**src/rtl/eth1g_pkg.sv**
```systemverilog
`default_nettype none
// +----------------------------------------------------------------------+
// | eth1g_pkg                                                            |
// | Shared constants, FSM encoding and byte helpers for the eth1g TX.    |
// | Revision: 1.0                                                        |
// +----------------------------------------------------------------------+
package eth1g_pkg;

  localparam logic [7:0]  GMII_PREAMBLE = 8'h55;
  localparam logic [7:0]  GMII_SFD      = 8'hD5;
  localparam logic [31:0] CRC32_POLY    = 32'h04C11DB7;
  localparam logic [31:0] CRC32_INIT    = 32'hFFFFFFFF;

  typedef enum logic [2:0] {
    ST_IDLE     = 3'd0,
    ST_PREAMBLE = 3'd1,
    ST_SFD      = 3'd2,
    ST_DATA     = 3'd3,
    ST_PAD      = 3'd4,
    ST_FCS      = 3'd5,
    ST_ABORT    = 3'd6,
    ST_IFG      = 3'd7
  } tx_state_e;

  // Bit reversal, used to derive the LSB-first form of the polynomial.
  function automatic logic [31:0] bit_rev32(input logic [31:0] v);
    logic [31:0] r;
    r = '0;
    for (int i = 0; i < 32; i++) r[i] = v[31-i];
    return r;
  endfunction

  // Index of the last valid byte lane of a word. Non-last words always carry
  // four bytes; a last word counts its leading ones with a floor of one.
  function automatic logic [1:0] be_last_lane(input logic [3:0] be, input logic last);
    logic [1:0] ll;
    if (!last) begin
      ll = 2'd3;
    end else begin
      casez (be)
        4'b1111: ll = 2'd3;
        4'b1110: ll = 2'd2;
        4'b110?: ll = 2'd1;
        default: ll = 2'd0;
      endcase
    end
    return ll;
  endfunction

  // Byte lane select, lane 0 is the most significant byte.
  function automatic logic [7:0] byte_of(input logic [31:0] w, input logic [1:0] lane);
    logic [7:0] b;
    case (lane)
      2'd0:    b = w[31:24];
      2'd1:    b = w[23:16];
      2'd2:    b = w[15:8];
      default: b = w[7:0];
    endcase
    return b;
  endfunction

endpackage
`default_nettype wire

```
**src/rtl/eth1g_crc32_d8.sv**
```systemverilog
`default_nettype none
// +----------------------------------------------------------------------+
// | eth1g_crc32_d8                                                       |
// | Byte-per-clock IEEE 802.3 CRC-32, reflected form, registered state.  |
// | Revision: 1.0                                                        |
// +----------------------------------------------------------------------+
module eth1g_crc32_d8
  import eth1g_pkg::*;
(
  input  logic        clk,
  input  logic        rst_n,
  input  logic        init_i,
  input  logic        en_i,
  input  logic [7:0]  din_i,
  output logic [31:0] crc_o
);

  localparam logic [31:0] POLY_REFL = bit_rev32(CRC32_POLY);

  logic [31:0] crc_q;
  logic [31:0] crc_d;
  logic [31:0] step;

  // Eight LSB-first shift steps per byte; init has priority over update.
  always_comb begin
    step = crc_q;
    for (int i = 0; i < 8; i++) begin
      if (step[0] ^ din_i[i]) step = (step >> 1) ^ POLY_REFL;
      else                    step = step >> 1;
    end
    crc_d = crc_q;
    if (init_i)    crc_d = CRC32_INIT;
    else if (en_i) crc_d = step;
  end

  // CRC state register.
  always_ff @(posedge clk or negedge rst_n) begin
    if (!rst_n) crc_q <= CRC32_INIT;
    else        crc_q <= crc_d;
  end

  assign crc_o = crc_q;

endmodule
`default_nettype wire

```
**src/rtl/eth1g_gmii_tx.sv**
```systemverilog
`default_nettype none
// +----------------------------------------------------------------------+
// | eth1g_gmii_tx                                                        |
// | 32-bit word stream to GMII: preamble/SFD, pad, FCS, IFG, underrun.   |
// | Revision: 1.0                                                        |
// +----------------------------------------------------------------------+
module eth1g_gmii_tx
  import eth1g_pkg::*;
#(
  parameter int PREAMBLE_LEN = 7,
  parameter int MIN_FRAME    = 60,
  parameter int IFG_BYTES    = 12
) (
  input  logic        clk,
  input  logic        rst_n,
  input  logic [31:0] tx_data_in,
  input  logic [3:0]  tx_be_in,
  input  logic        tx_data_in_last,
  input  logic        tx_data_in_rdy,
  output logic        tx_data_in_rd,
  output logic        tx_busy,
  output logic        tx_underrun,
  output logic [7:0]  gmii_txd,
  output logic        gmii_tx_en,
  output logic        gmii_tx_er
);

  // Each state names the byte slot currently on the wire; every edge picks the
  // next slot and registers its byte and strobes together.
  tx_state_e   state_q, state_d;
  logic [7:0]  cnt_q, cnt_d;
  logic [1:0]  lane_q, lane_d;
  logic [1:0]  lastlane_q, lastlane_d;
  logic        last_q, last_d;
  logic [31:0] word_q, word_d;
  logic [10:0] bytecnt_q, bytecnt_d;
  logic [10:0] bytecnt_inc;
  logic [7:0]  txd_q, txd_d;
  logic        en_q, en_d;
  logic        er_q, er_d;
  logic        busy_q, busy_d;
  logic        rd_q, rd_d;
  logic        und_q, und_d;
  logic        crc_init, crc_en;
  logic [31:0] crc;
  logic        start, load, tail;

  eth1g_crc32_d8 u_crc (
    .clk    (clk),
    .rst_n  (rst_n),
    .init_i (crc_init),
    .en_i   (crc_en),
    .din_i  (txd_d),
    .crc_o  (crc)
  );

  // Next-slot selection. rd is raised for the slot during which the word is
  // consumed, and the word is latched at the edge that ends that slot, so the
  // FWFT source still shows it when we capture it.
  always_comb begin
    state_d    = state_q;
    cnt_d      = cnt_q;
    lane_d     = lane_q;
    lastlane_d = lastlane_q;
    last_d     = last_q;
    word_d     = word_q;
    bytecnt_d  = bytecnt_q;
    txd_d      = 8'h00;
    en_d       = 1'b0;
    er_d       = 1'b0;
    und_d      = 1'b0;
    busy_d     = busy_q;
    rd_d       = 1'b0;
    crc_init   = 1'b0;
    crc_en     = 1'b0;
    start      = 1'b0;
    load       = 1'b0;
    tail       = 1'b0;
    bytecnt_inc = (bytecnt_q == 11'h7FF) ? bytecnt_q : bytecnt_q + 11'd1;

    case (state_q)
      ST_IDLE: begin
        busy_d = 1'b0;
        start  = tx_data_in_rdy;
      end
      ST_PREAMBLE: begin
        en_d = 1'b1;
        if (cnt_q == 8'(PREAMBLE_LEN - 1)) begin
          state_d = ST_SFD;
          txd_d   = GMII_SFD;
          rd_d    = tx_data_in_rdy;
        end else begin
          cnt_d = cnt_q + 8'd1;
          txd_d = GMII_PREAMBLE;
        end
      end
      ST_SFD: load = 1'b1;
      ST_DATA: begin
        if (lane_q != lastlane_q) begin
          lane_d    = lane_q + 2'd1;
          en_d      = 1'b1;
          txd_d     = byte_of(word_q, lane_d);
          bytecnt_d = bytecnt_inc;
          crc_en    = 1'b1;
          if (lane_d == lastlane_q && !last_q) rd_d = tx_data_in_rdy;
        end else if (!last_q) begin
          load = 1'b1;
        end else begin
          tail = 1'b1;
        end
      end
      ST_PAD: tail = 1'b1;
      ST_FCS: begin
        if (cnt_q != 8'd3) begin
          cnt_d = cnt_q + 8'd1;
          en_d  = 1'b1;
          txd_d = ~byte_of(crc, ~cnt_d[1:0]);
        end else begin
          state_d = ST_IFG;
          cnt_d   = 8'd0;
        end
      end
      ST_ABORT: begin
        state_d = ST_IFG;
        cnt_d   = 8'd0;
      end
      ST_IFG: begin
        if (cnt_q == 8'(IFG_BYTES - 1)) begin
          // A waiting frame chains straight into its preamble so the gap is
          // exactly IFG_BYTES clocks; otherwise drop to idle.
          if (tx_data_in_rdy) begin
            start = 1'b1;
          end else begin
            state_d = ST_IDLE;
            busy_d  = 1'b0;
          end
        end else begin
          cnt_d = cnt_q + 8'd1;
        end
      end
      default: state_d = ST_IDLE;
    endcase

    if (start) begin
      state_d   = ST_PREAMBLE;
      cnt_d     = 8'd0;
      en_d      = 1'b1;
      txd_d     = GMII_PREAMBLE;
      busy_d    = 1'b1;
      crc_init  = 1'b1;
      bytecnt_d = 11'd0;
    end

    // A missing rd means the source was not ready: abort with one error byte.
    if (load) begin
      if (rd_q) begin
        state_d    = ST_DATA;
        word_d     = tx_data_in;
        last_d     = tx_data_in_last;
        lastlane_d = be_last_lane(tx_be_in, tx_data_in_last);
        lane_d     = 2'd0;
        en_d       = 1'b1;
        txd_d      = tx_data_in[31:24];
        bytecnt_d  = bytecnt_inc;
        crc_en     = 1'b1;
      end else begin
        state_d = ST_ABORT;
        en_d    = 1'b1;
        er_d    = 1'b1;
        und_d   = 1'b1;
      end
    end

    if (tail) begin
      en_d = 1'b1;
      if (bytecnt_q < 11'(MIN_FRAME)) begin
        state_d   = ST_PAD;
        txd_d     = 8'h00;
        bytecnt_d = bytecnt_inc;
        crc_en    = 1'b1;
      end else begin
        state_d = ST_FCS;
        cnt_d   = 8'd0;
        txd_d   = ~crc[7:0];
      end
    end
  end

  // State, datapath and registered outputs.
  always_ff @(posedge clk or negedge rst_n) begin
    if (!rst_n) begin
      state_q    <= ST_IDLE;
      cnt_q      <= 8'd0;
      lane_q     <= 2'd0;
      lastlane_q <= 2'd0;
      last_q     <= 1'b0;
      word_q     <= 32'd0;
      bytecnt_q  <= 11'd0;
      txd_q      <= 8'h00;
      en_q       <= 1'b0;
      er_q       <= 1'b0;
      busy_q     <= 1'b0;
      rd_q       <= 1'b0;
      und_q      <= 1'b0;
    end else begin
      state_q    <= state_d;
      cnt_q      <= cnt_d;
      lane_q     <= lane_d;
      lastlane_q <= lastlane_d;
      last_q     <= last_d;
      word_q     <= word_d;
      bytecnt_q  <= bytecnt_d;
      txd_q      <= txd_d;
      en_q       <= en_d;
      er_q       <= er_d;
      busy_q     <= busy_d;
      rd_q       <= rd_d;
      und_q      <= und_d;
    end
  end

  assign gmii_txd      = txd_q;
  assign gmii_tx_en    = en_q;
  assign gmii_tx_er    = er_q;
  assign tx_busy       = busy_q;
  assign tx_data_in_rd = rd_q;
  assign tx_underrun   = und_q;

endmodule
`default_nettype wire

```
**config.mk**
```make
export PLATFORM = ihp-sg13g2
export DESIGN_NAME = eth1g_gmii_tx
export DESIGN_NICKNAME = d
export VERILOG_FILES = /design/src/rtl/eth1g_pkg.sv /design/src/rtl/eth1g_crc32_d8.sv /design/src/rtl/eth1g_gmii_tx.sv
export SDC_FILE = /design/constraint.sdc
export NUM_CORES = 1
export LEC_CHECK = 0
export BUFFER_PORTS_ARGS = -buffer_cell sg13g2_buf_2
export CAP_MARGIN = 25
export CORE_MARGIN = 24
export CORE_UTILIZATION = 47
export DETAILED_ROUTE_END_ITERATION = 10
export PLACE_DENSITY = 0.67
export SETUP_SLACK_MARGIN = 0.5
export SLEW_MARGIN = 20
export SYNTH_ARGS = -nofsm -noshare
export SYNTH_HDL_FRONTEND = slang
export SYNTH_SLANG_ARGS = --single-unit
```
**constraint.sdc**
```tcl
create_clock -name clk -period 4 [get_ports clk]
set_clock_uncertainty 0.1 [all_clocks]
set_input_delay 1.2 -clock clk [delete_from_list [all_inputs] [get_ports clk]]
set_output_delay 1.2 -clock clk [all_outputs]
set_load 0.005 [all_outputs]
```
# After elaboration in Yosys (flattened, before gate mapping)

Cells that the tools add are included.

Add/sub/neg operators: 3
$lt $le $gt $ge: 1
Equal/unequal tests: 26
Multiplexer cells: 85
Bitwise gates (word level): 19
Reductions and logical operators: 11

Operators with widths:

| cell                  | number |
|---|---|
| $mux 32               | 10 |
| $mux 8                | 16 |
| $not 13->14           | 8 |
| $mux 11               | 8 |
| $pmux 8 s3            | 3 |
| $pmux 8 s4            | 1 |
| $mux 1                | 26 |
| $mux 3                | 8 |
| $ne 5x5->1 const B    | 4 |
| $not 8->8             | 2 |
| $eq 3x3->1 const B    | 5 |
| $pmux 3 s4            | 1 |
| $add 11x1->11 const B | 1 |
| $eq 11x11->1 const B  | 1 |
| $lt 11x6->1 const B   | 1 |
| $mux 2                | 5 |
| $pmux 1 s2            | 5 |
| $add 8x1->8 const B   | 1 |
| $eq 4x4->1 const B    | 2 |
| $eq 8x3->1 const B    | 1 |
| $eq 8x4->1 const B    | 1 |
| $ne 8x2->1 const B    | 1 |
| $xor 1x1->1           | 8 |
| $reduce_bool 7->1     | 1 |
| other kinds (20)      | 25 |

Bits in registers: 103
Bits of input ports: 40
Output and inout bits: 13
Word-level logic and storage cells: 158

# Logic depth before layout (Yosys ltp)

Gate-level depths: netlist (run 1).

Depth in word-level cells: 31
Depth in mapped cells: 14
Gate-level depth less buffers: 9

# By module

A second synthesis (run 1) with hierarchy kept.

Cell total of the unflattened synthesis: 624
Area, all modules: 11014.9 sq um

Modules (own cells, without submodules):

| module         | times used | cells an instance | area each (sq um) | seq. area each (sq um) |
|---|---|---|---|---|
| eth1g_gmii_tx  | 1          | 402               | 7480.5            | 3478.2 |
| eth1g_crc32_d8 | 1          | 222               | 3534.5            | 1567.6 |

# Least setup slack after synthesis (run 1)

Ideal clock, no wire load.

Kind: input-to-reg
Start: in tx_data_in_rdy
End: reg u_crc.crc_q[26] (netlist: u_crc.crc_o[26])
Library setup time: 0.126 ns
Arrival time: 2.536 ns
Required time: 3.774 ns
Path slack: 1.238 ns
Stages on the path: 9
Path buffers: 1
Path through: and4_1 > a221oi_1 > nand4_1 > mux2_2 > buf_8 > xnor2_1 > xnor2_1 > xnor2_1 > o21ai_1

Cells in the longest elaborated chain, start to end: 20
Elaborated cells on any way between the ends: 30
Those cells by class: mux: 18; bitwise: 11; reduce/logical: 1

RTL lines:

| item                                       | line                 | RTL |
|---|---|---|
| start, declared                            | eth1g_gmii_tx.sv:19  | `input logic tx_data_in_rdy,` |
| $mux 1                                     | eth1g_gmii_tx.sv:131 | `if (tx_data_in_rdy) begin` |
| $mux 1                                     | eth1g_gmii_tx.sv:128 | `if (cnt_q == 8'(IFG_BYTES - 1)) begin` |
| $pmux 1 s2 *                               | eth1g_gmii_tx.sv:81  | `case (state_q)` |
| $mux 8                                     | eth1g_gmii_tx.sv:144 | `if (start) begin` |
| $mux 8                                     | eth1g_gmii_tx.sv:156 | `if (rd_q) begin` |
| $mux 8                                     | eth1g_gmii_tx.sv:155 | `if (load) begin` |
| $mux 8                                     | eth1g_gmii_tx.sv:174 | `if (tail) begin` |
| $xor 1x1->1                                | eth1g_crc32_d8.sv:28 | `if (step[0] ^ din_i[i]) step = (step >> 1) ^ POLY_REFL;` |
| [3 not listed]                             | -                    |  |
| $mux 32 or $not 13->14 (tied branches)     | -                    |  |
| $mux 32 (2 in a row)                       | eth1g_crc32_d8.sv:28 |  |
| $xor 1x1->1 or $not 13->14 (tied branches) | -                    |  |
| $mux 32                                    | eth1g_crc32_d8.sv:28 |  |
| $not 13->14 (no line)                      | -                    |  |
| $mux 32                                    | eth1g_crc32_d8.sv:28 |  |
| $mux 32                                    | eth1g_crc32_d8.sv:33 | `else if (en_i) crc_d = step;` |
| $mux 32                                    | eth1g_crc32_d8.sv:32 | `if (init_i) crc_d = CRC32_INIT;` |
| end signal, assigned                       | eth1g_crc32_d8.sv:39 | `else crc_q <= crc_d;` |
| end, declared                              | eth1g_crc32_d8.sv:20 | `logic [31:0] crc_q;` |

Every way passes the cells marked *; elsewhere a longest branch is shown, timed or not. The select of a mux whose other input is x is not followed.
A chain may end at the register's enable or synchronous reset.

# Worst setup path in the final report (run 1)

Start: in tx_data_in_rdy
End: reg u_crc.crc_q[23] (netlist: u_crc.crc_o[23])

Cells in the longest elaborated chain, start to end: 23
Elaborated cells on any way between the ends: 30
Those cells by class: mux: 18; bitwise: 11; reduce/logical: 1

RTL lines:

| item                  | line |
|---|---|
| $mux 1                | eth1g_gmii_tx.sv:131 |
| $mux 1                | eth1g_gmii_tx.sv:128 |
| $pmux 1 s2 *          | eth1g_gmii_tx.sv:81 |
| $mux 8                | eth1g_gmii_tx.sv:144 |
| $mux 8                | eth1g_gmii_tx.sv:156 |
| $mux 8                | eth1g_gmii_tx.sv:155 |
| $mux 8                | eth1g_gmii_tx.sv:174 |
| $xor 1x1->1           | eth1g_crc32_d8.sv:28 |
| [6 not listed]        | - |
| $not 13->14 (no line) | - |
| $mux 32 (2 in a row)  | eth1g_crc32_d8.sv:28 |
| $not 13->14 (no line) | - |
| $mux 32               | eth1g_crc32_d8.sv:28 |
| $not 13->14 (no line) | - |
| $mux 32               | eth1g_crc32_d8.sv:28 |
| $mux 32               | eth1g_crc32_d8.sv:33 |
| $mux 32               | eth1g_crc32_d8.sv:32 |

Marked as above.

==> flow_metrics.py, run 1 <==
metrics = {
    "timing": {
        "timing.slew.headroom": 0.796,
        "drv_fanout": 1,
        "setup_viol": 0,
        "drv_slew": 0,
        "holdWs_ns": 0.192,
        "finalCriticalPeriod_ns": 2.89,
        "rsz0062_at_grt": "false",
        "hold_viol_final": 0,
        "fin_ws_ns": 1.11,
        "fmax_ghz": 0.346,
        "tns_ns": 0,
        "min_period_over_period": 0.722,
        "worstMarginPinSlew_ns": 0.513,
    },
    "run": {
        "cap_violations": 0,
    },
    "route": {
        "drtIter0Drc": 265,
        "route.antenna.remaining_nets": 0,
        "wl_metal3_mm": 8.32,
        "vias": 4388,
        "drc_errors": 0,
        "drtPass1Iterations": 4,
        "drt-vias-per-instance": 6.74,
        "routed_wl_mm": 19.5,
        "wl_metal2_mm": 10.5,
        "wl_metal4_um": 699,
        "topRoutingLayerUsed": "Metal4",
        "routedWlPerCell_um": 30.0,
    },
    "cells_and_area": {
        "syn2layout_area_growth_pct": 11.7,
        "final_core_util": 0.545,
        "fill_cells": 1134,
        "most-common-layout-cells": "dfrbpq_1 (103), o21ai_1 (65), nand3_1 (55)",
        "fin_area_um2": 11600,
        "antenna_cells": 0,
        "nNetsFinal": 684,
        "layout_commonest_cell": "dfrbpq_1",
        "fin_cells": 651,
        "drive_above_1_share": 0.117,
    },
    "worst_setup_path": {
        "worstPathArrival_ns": 2.96,
        "cpMaxStageDelayCell": "xnor2_1",
        "max_stage_delay_ns": 0.31,
        "path_cells": "buf_2 > and4_1 > a221oi_1 > nand4_1 > mux2_2 > xnor2_1 > xnor2_1 > xor2_1 > o21ai_1",
        "path_common_cell": "xnor2_1",
        "start_kind": "primary input",
        "crit_type": "primary input to register",
        "endpoint_kind": "register",
        "r2r_cells": 11,
        "crit_required_ns": 4.07,
        "crit_fanout": 5,
    },
    "clock_network": {
        "clk_pin_slew_ns": 0.03,
        "postCtsSetupBuffers": 0,
        "cts_hold_buf": 0,
        "cts_max_level": 4,
        "clk_latency_ns": 0.30,
        "cts_sinks": 103,
        "cts_buffer_depth": 2,
        "cts_tree": "done",
        "cts_buffers": 17,
        "ctsResizeCount": 0,
        "clock-root-buffer": "buf_8",
    },
    "grt": {
        "grt_usage": 0.0687,
        "antenna_found_initial": 0,
        "grt_start_max_net_pins": 17,
        "overflow": 0,
        "grt_pass1_wl_mm": 30.9,
        "grt_pass1_vias": 4566,
    },
    "floorplan": {
        "tapCellCount": 0,
        "die_h_um": 197,
        "die_area_um2": 38800,
        "ios": 53,
        "die_x_um": 197,
        "start_util": 0.488,
        "rows": 38,
        "floorplan.core_area_um2": 21400,
    },
    "logic_synthesis": {
        "synth_top_area_cell": "dfrbpq_1",
        "ys_warn_count": 1,
        "seq_area_frac_synth": 0.484,
        "synthCells": 568,
        "netlist.area_leader.share": 0.484,
        "synth_seq_cells": 103,
        "synthDistinctLibCells": 33,
        "mappedNetlistNets": 608,
        "avgSynthCellArea_um2": 18.4,
        "synthFlopType": "dfrbpq_1",
        "syn_area_um2": 10400,
        "synth.area.top_cells": "dfrbpq_1 (48%), xnor2_1 (7.5%), mux4_1 (5.8%)",
    },
    "power": {
        "p_clk_frac": 0.185,
        "p_switching_mw": 1.58,
        "combPwrFrac": 0.416,
        "p_total_mw": 4.96,
        "seqPwrFrac": 0.399,
        "swShare": 0.319,
        "power_density_nw_per_um2": 426,
        "p_leak_nw": 685,
        "internal-power_mw": 3.38,
        "peakVddDrop_mv": 5.20,
    },
    "place": {
        "routabilityCongestion": 0.514,
        "port-buffer-count": 52,
        "dp.cells": 625,
        "dp_slack_ns": 0.873,
        "placed_area_um2": 10800,
        "dp_hpwl_mm": 15.3,
    },
    "min_path": {
        "whs_path_depth": 2,
        "hold_path.class": "register to register",
    },
    "outcome": {
        "status": "finished with violations",
        "failed_checks": "max-fanout violations",
    },
}
-- cells in the mapped netlist, types with 4 or more instances --
cell type and count:
dfrbpq_1 103, o21ai_1 65, nand3_1 55, xnor2_1 54
nand2_1 39, mux2_1 30, buf_1 28, nor2_1 27
a21oi_1 18, inv_1 17, xor2_1 17, mux4_1 16
a21o_1 11, and2_1 11, buf_2 10, nor3_1 9
nand4_1 8, nand2b_1 6, nand3b_1 6, nor2b_1 5
and4_1 4, mux2_2 4, or2_1 4
-- area by class of cell --
type                       count  area (um^2)  share of cell area
multi-input combinational    404         4880               0.419
clock inverter                 9         49.0             0.00421
inverter                      17         92.5             0.00795
timing repair buffer         101          827              0.0711
sequential                   103         5050               0.433
clock buffer                  17          749              0.0644
-- worst max-delay path, delay by kind of cell --
family,cells,cell delay (ns)
AO/OA/AOI/OAI,2,0.37
multiplexers,1,0.24
XOR/XNOR,3,0.72
AND/OR/NAND/NOR,2,0.35
buffers and inverters,1,0.07
-- worst paths after layout --
path	startpoint	endpoint	slack, ns
setup / recovery	tx_data_in_rdy	u_crc.crc_o[23]$_DFFE_PN1P_	1.11
setup reg to reg	state_q[2]$_DFFE_PN0P_	u_crc.crc_o[23]$_DFFE_PN1P_	1.33
hold / removal	bytecnt_q[1]$_DFF_PN0_	bytecnt_q[1]$_DFF_PN0_	0.19
max in group asynchronous	rst_n	bytecnt_q[3]$_DFF_PN0_	1.96
min in group asynchronous	rst_n	u_crc.crc_o[3]$_DFFE_PN1P_	1.04
hold reg to reg	bytecnt_q[1]$_DFF_PN0_	bytecnt_q[1]$_DFF_PN0_	0.19
-- kinds of logic after synthesis --
kind of cell / after synthesis / synth area share
AOI/OAI and AO/OA: 99 / 0.0919
xor gates and xnor gates: 71 / 0.0989
buffers and inverters: 61 / 0.0480
DFF: 103 / 0.484
muxes: 50 / 0.118
and+or+nand+nor: 184 / 0.159
-- per-layer routing --
| layer | up-vias | track usage |
|---|---|---|
| Metal3 | 94 | 0.104 |
| Metal2 | 2051 | 0.176 |
| Metal1 | 2243 | - |
| Metal4 | 0 | 0.00318 |
| Metal5 | - | 0 |
-- state kept, by name (all words and copies together) (netlist names), 2 cells and up --
register     flops
word_q          32
bytecnt_q       11
lane_q           2
u_crc.crc_o     32
gmii_txd         8
state_q          3
cnt_q            8
lastlane_q       2
-- power groups by stage --
stage | logic [mW] | clock network, mW | registers (mW)
2_1_floorplan | 1.73 | 0 | 1.90
3_3_place_gp | 2.00 | 0 | 1.98
3_5_place_dp | 2.02 | 0 | 1.99
4_1_cts | 2.05 | 0.925 | 1.98
5_1_grt | 2.26 | 0.963 | 2.01
6_report | 2.06 | 0.917 | 1.98
Power figures use the tool's default switching activity.
==> run 2, diff against run 1 <==
Settings changed: PLACE_DENSITY 0.67 to 0.69.
Clock period 4 ns to 2.4 ns, I/O delays scaled along.
==> run 2 against run 1 <==
- critical path type unchanged
- worst hold slack got worse by 0.0018 ns
- highest routed layer is now Metal5
- sequential power rose by 67%
- critical path depth rose by 9
- the flow still finishes with violations (max-fanout violations)
==> flow_metrics.py, run 2 (synthesized netlist as in run 1, its figures left out) <==
metrics = {
    "timing": {
        "holdWs_ns": 0.190,
        "drv_fanout": 1,
        "fmax_ghz": 0.457,
        "worstMarginPinSlew_ns": 0.374,
        "tns_ns": 0,
        "timing.slew.headroom": 0.851,
        "rsz0062_at_grt": "true",
        "min_period_over_period": 0.913,
        "drv_slew": 0,
        "fin_ws_ns": 0.210,
        "hold_viol_final": 0,
        "setup_viol": 0,
        "finalCriticalPeriod_ns": 2.19,
    },
    "route": {
        "vias": 5173,
        "routed_wl_mm": 22.8,
        "drc_errors": 0,
        "routedWlPerCell_um": 28.7,
        "wl_metal2_mm": 12.3,
        "wl_metal4_mm": 1.37,
        "wl_metal3_mm": 9.15,
        "drtIter0Drc": 459,
        "drt-vias-per-instance": 6.51,
        "route.antenna.remaining_nets": 0,
        "drtPass1Iterations": 4,
    },
    "cells_and_area": {
        "most-common-layout-cells": "buf_1 (138), buf_2 (95), dfrbpq_1 (87)",
        "fin_cells": 795,
        "drive_above_1_share": 0.206,
        "fill_cells": 1059,
        "antenna_cells": 0,
        "nNetsFinal": 828,
        "multi_input_area_um2": 4950,
        "layout_commonest_cell": "buf_1",
        "syn2layout_area_growth_pct": 25.0,
        "regArea_um2": 5070,
    },
    "clock_network": {
        "clk_pin_slew_ns": 0.03,
        "cts_buffer_depth": 2,
        "cts_sinks": 103,
        "clk_latency_ns": 0.30,
        "cts_buffers": 17,
        "clock-root-buffer": "buf_8",
        "cts_hold_buf": 0,
        "cts_max_level": 4,
        "cts_tree": "done",
    },
    "grt": {
        "antenna_found_initial": 0,
        "grt_start_max_net_pins": 17,
        "grt_pass1_wl_mm": 34.5,
        "grt_pass1_vias": 5080,
        "grt_usage": 0.0770,
        "overflow": 0,
    },
    "power": {
        "peakVddDrop_mv": 40.5,
        "p_leak_nw": 619,
        "power_density_nw_per_um2": 723,
    },
    "worst_setup_path": {
        "crit_required_ns": 2.48,
        "r2r_slack_ns": 0.23,
        "r2r_end": "gmii_txd[4]$_DFF_PN0_",
        "start_kind": "primary input",
        "crit_fanout": 5,
        "crit_type": "primary input to register",
        "r2r-start": "lane_q[0]$_DFF_PN0_",
        "r2r_cells": 18,
        "endpoint_kind": "register",
        "worstPathArrival_ns": 2.27,
    },
    "floorplan": {
        "floorplan.core_area_um2": 21400,
        "start_util": 0.488,
        "tapCellCount": 0,
        "die_area_um2": 38800,
        "ios": 53,
        "rows": 38,
        "die_x_um": 197,
        "die_h_um": 197,
    },
    "run": {
        "cap_violations": 0,
    },
    "place": {
        "dp_hpwl_mm": 16.0,
        "port-buffer-count": 52,
        "dp.cells": 647,
        "dp_slack_ns": -0.0105,
        "routabilityCongestion": 0.495,
    },
    "min_path": {
        "whs_path_depth": 2,
        "hold_path.class": "register to register",
        "hold_path_startpoint": "bytecnt_q[1]$_DFF_PN0_",
        "whs_endpoint": "bytecnt_q[1]$_DFF_PN0_",
    },
    "outcome": {
        "status": "finished with violations",
        "failed_checks": "max-fanout violations",
    },
}
run 2: cell types whose count changed in the layout (fill, tap and decap cells not counted), sizes merged:
cell	before	now
buf	118	262
run 2: critical path, stage by stage:
cell      delay [ns]
buf_8           0.06
and4_1          0.09
a221oi_1        0.14
buf_2           0.13
nand4_1         0.13
buf_1           0.10
buf_1           0.07
buf_1           0.07
buf_1           0.07
buf_1           0.06
buf_1           0.08
buf_1           0.07
buf_1           0.07
buf_1           0.07
buf_1           0.07
buf_1           0.07
buf_1           0.08
a21o_1          0.12
run 2: repair_timing:
item,in CTS,in global routing
cloned,0,0
resized for setup,49,31
pin swaps,43,39
hold endpoints to repair,0,0
setup endpoints to repair,45,52
setup buffers,100,22
run 2: where the power goes:
part	internal [mW]	switching (mW)
logic	2.42	2.17
clock network	1.01	0.517
registers	3.00	0.308
total	6.43	3.00
run 2: area by class of cell:
class,count,share of cell area
flip-flops and latches,103,0.390
inverters,17,0.00710
clock buffers,17,0.0575
multi-input cells,404,0.380
clock inverters,9,0.00376
repair buffers,245,0.162
run 2: per-stage QoR:
step	area, um^2	util	power [mW]
after floorplan	10400	-	6.08
after global placement	11000	0.515	6.76
after detailed placement	11000	0.515	6.82
after CTS	12800	0.597	9.05
after global routing	13000	0.610	9.90
final	13000	0.610	9.42
run 2: worst max-delay path by stage:
stage | end | depth (start not counted) | from
floorplan | u_crc.crc_o[26]$_DFFE_PN1P_ | 9 | tx_data_in_rdy
global placement | u_crc.crc_o[18]$_DFFE_PN1P_ | 11 | tx_data_in_rdy
detailed placement | u_crc.crc_o[18]$_DFFE_PN1P_ | 11 | tx_data_in_rdy
CTS | u_crc.crc_o[29]$_DFFE_PN1P_ | 14 | cnt_q[6]$_DFF_PN0_
global route | u_crc.crc_o[4]$_DFFE_PN1P_ | 13 | cnt_q[4]$_DFF_PN0_
finish | gmii_txd[4]$_DFF_PN0_ | 18 | tx_data_in_rdy
run 2: per-layer routing:
metal | GRT usage | vias to the layer above | part of all wire
Metal1 | - | 2530 | -
Metal2 | 0.202 | 2445 | 0.54
Metal3 | 0.112 | 194 | 0.40
Metal4 | 0.00523 | 4 | 0.060
Metal5 | 0 | - | 0.00026
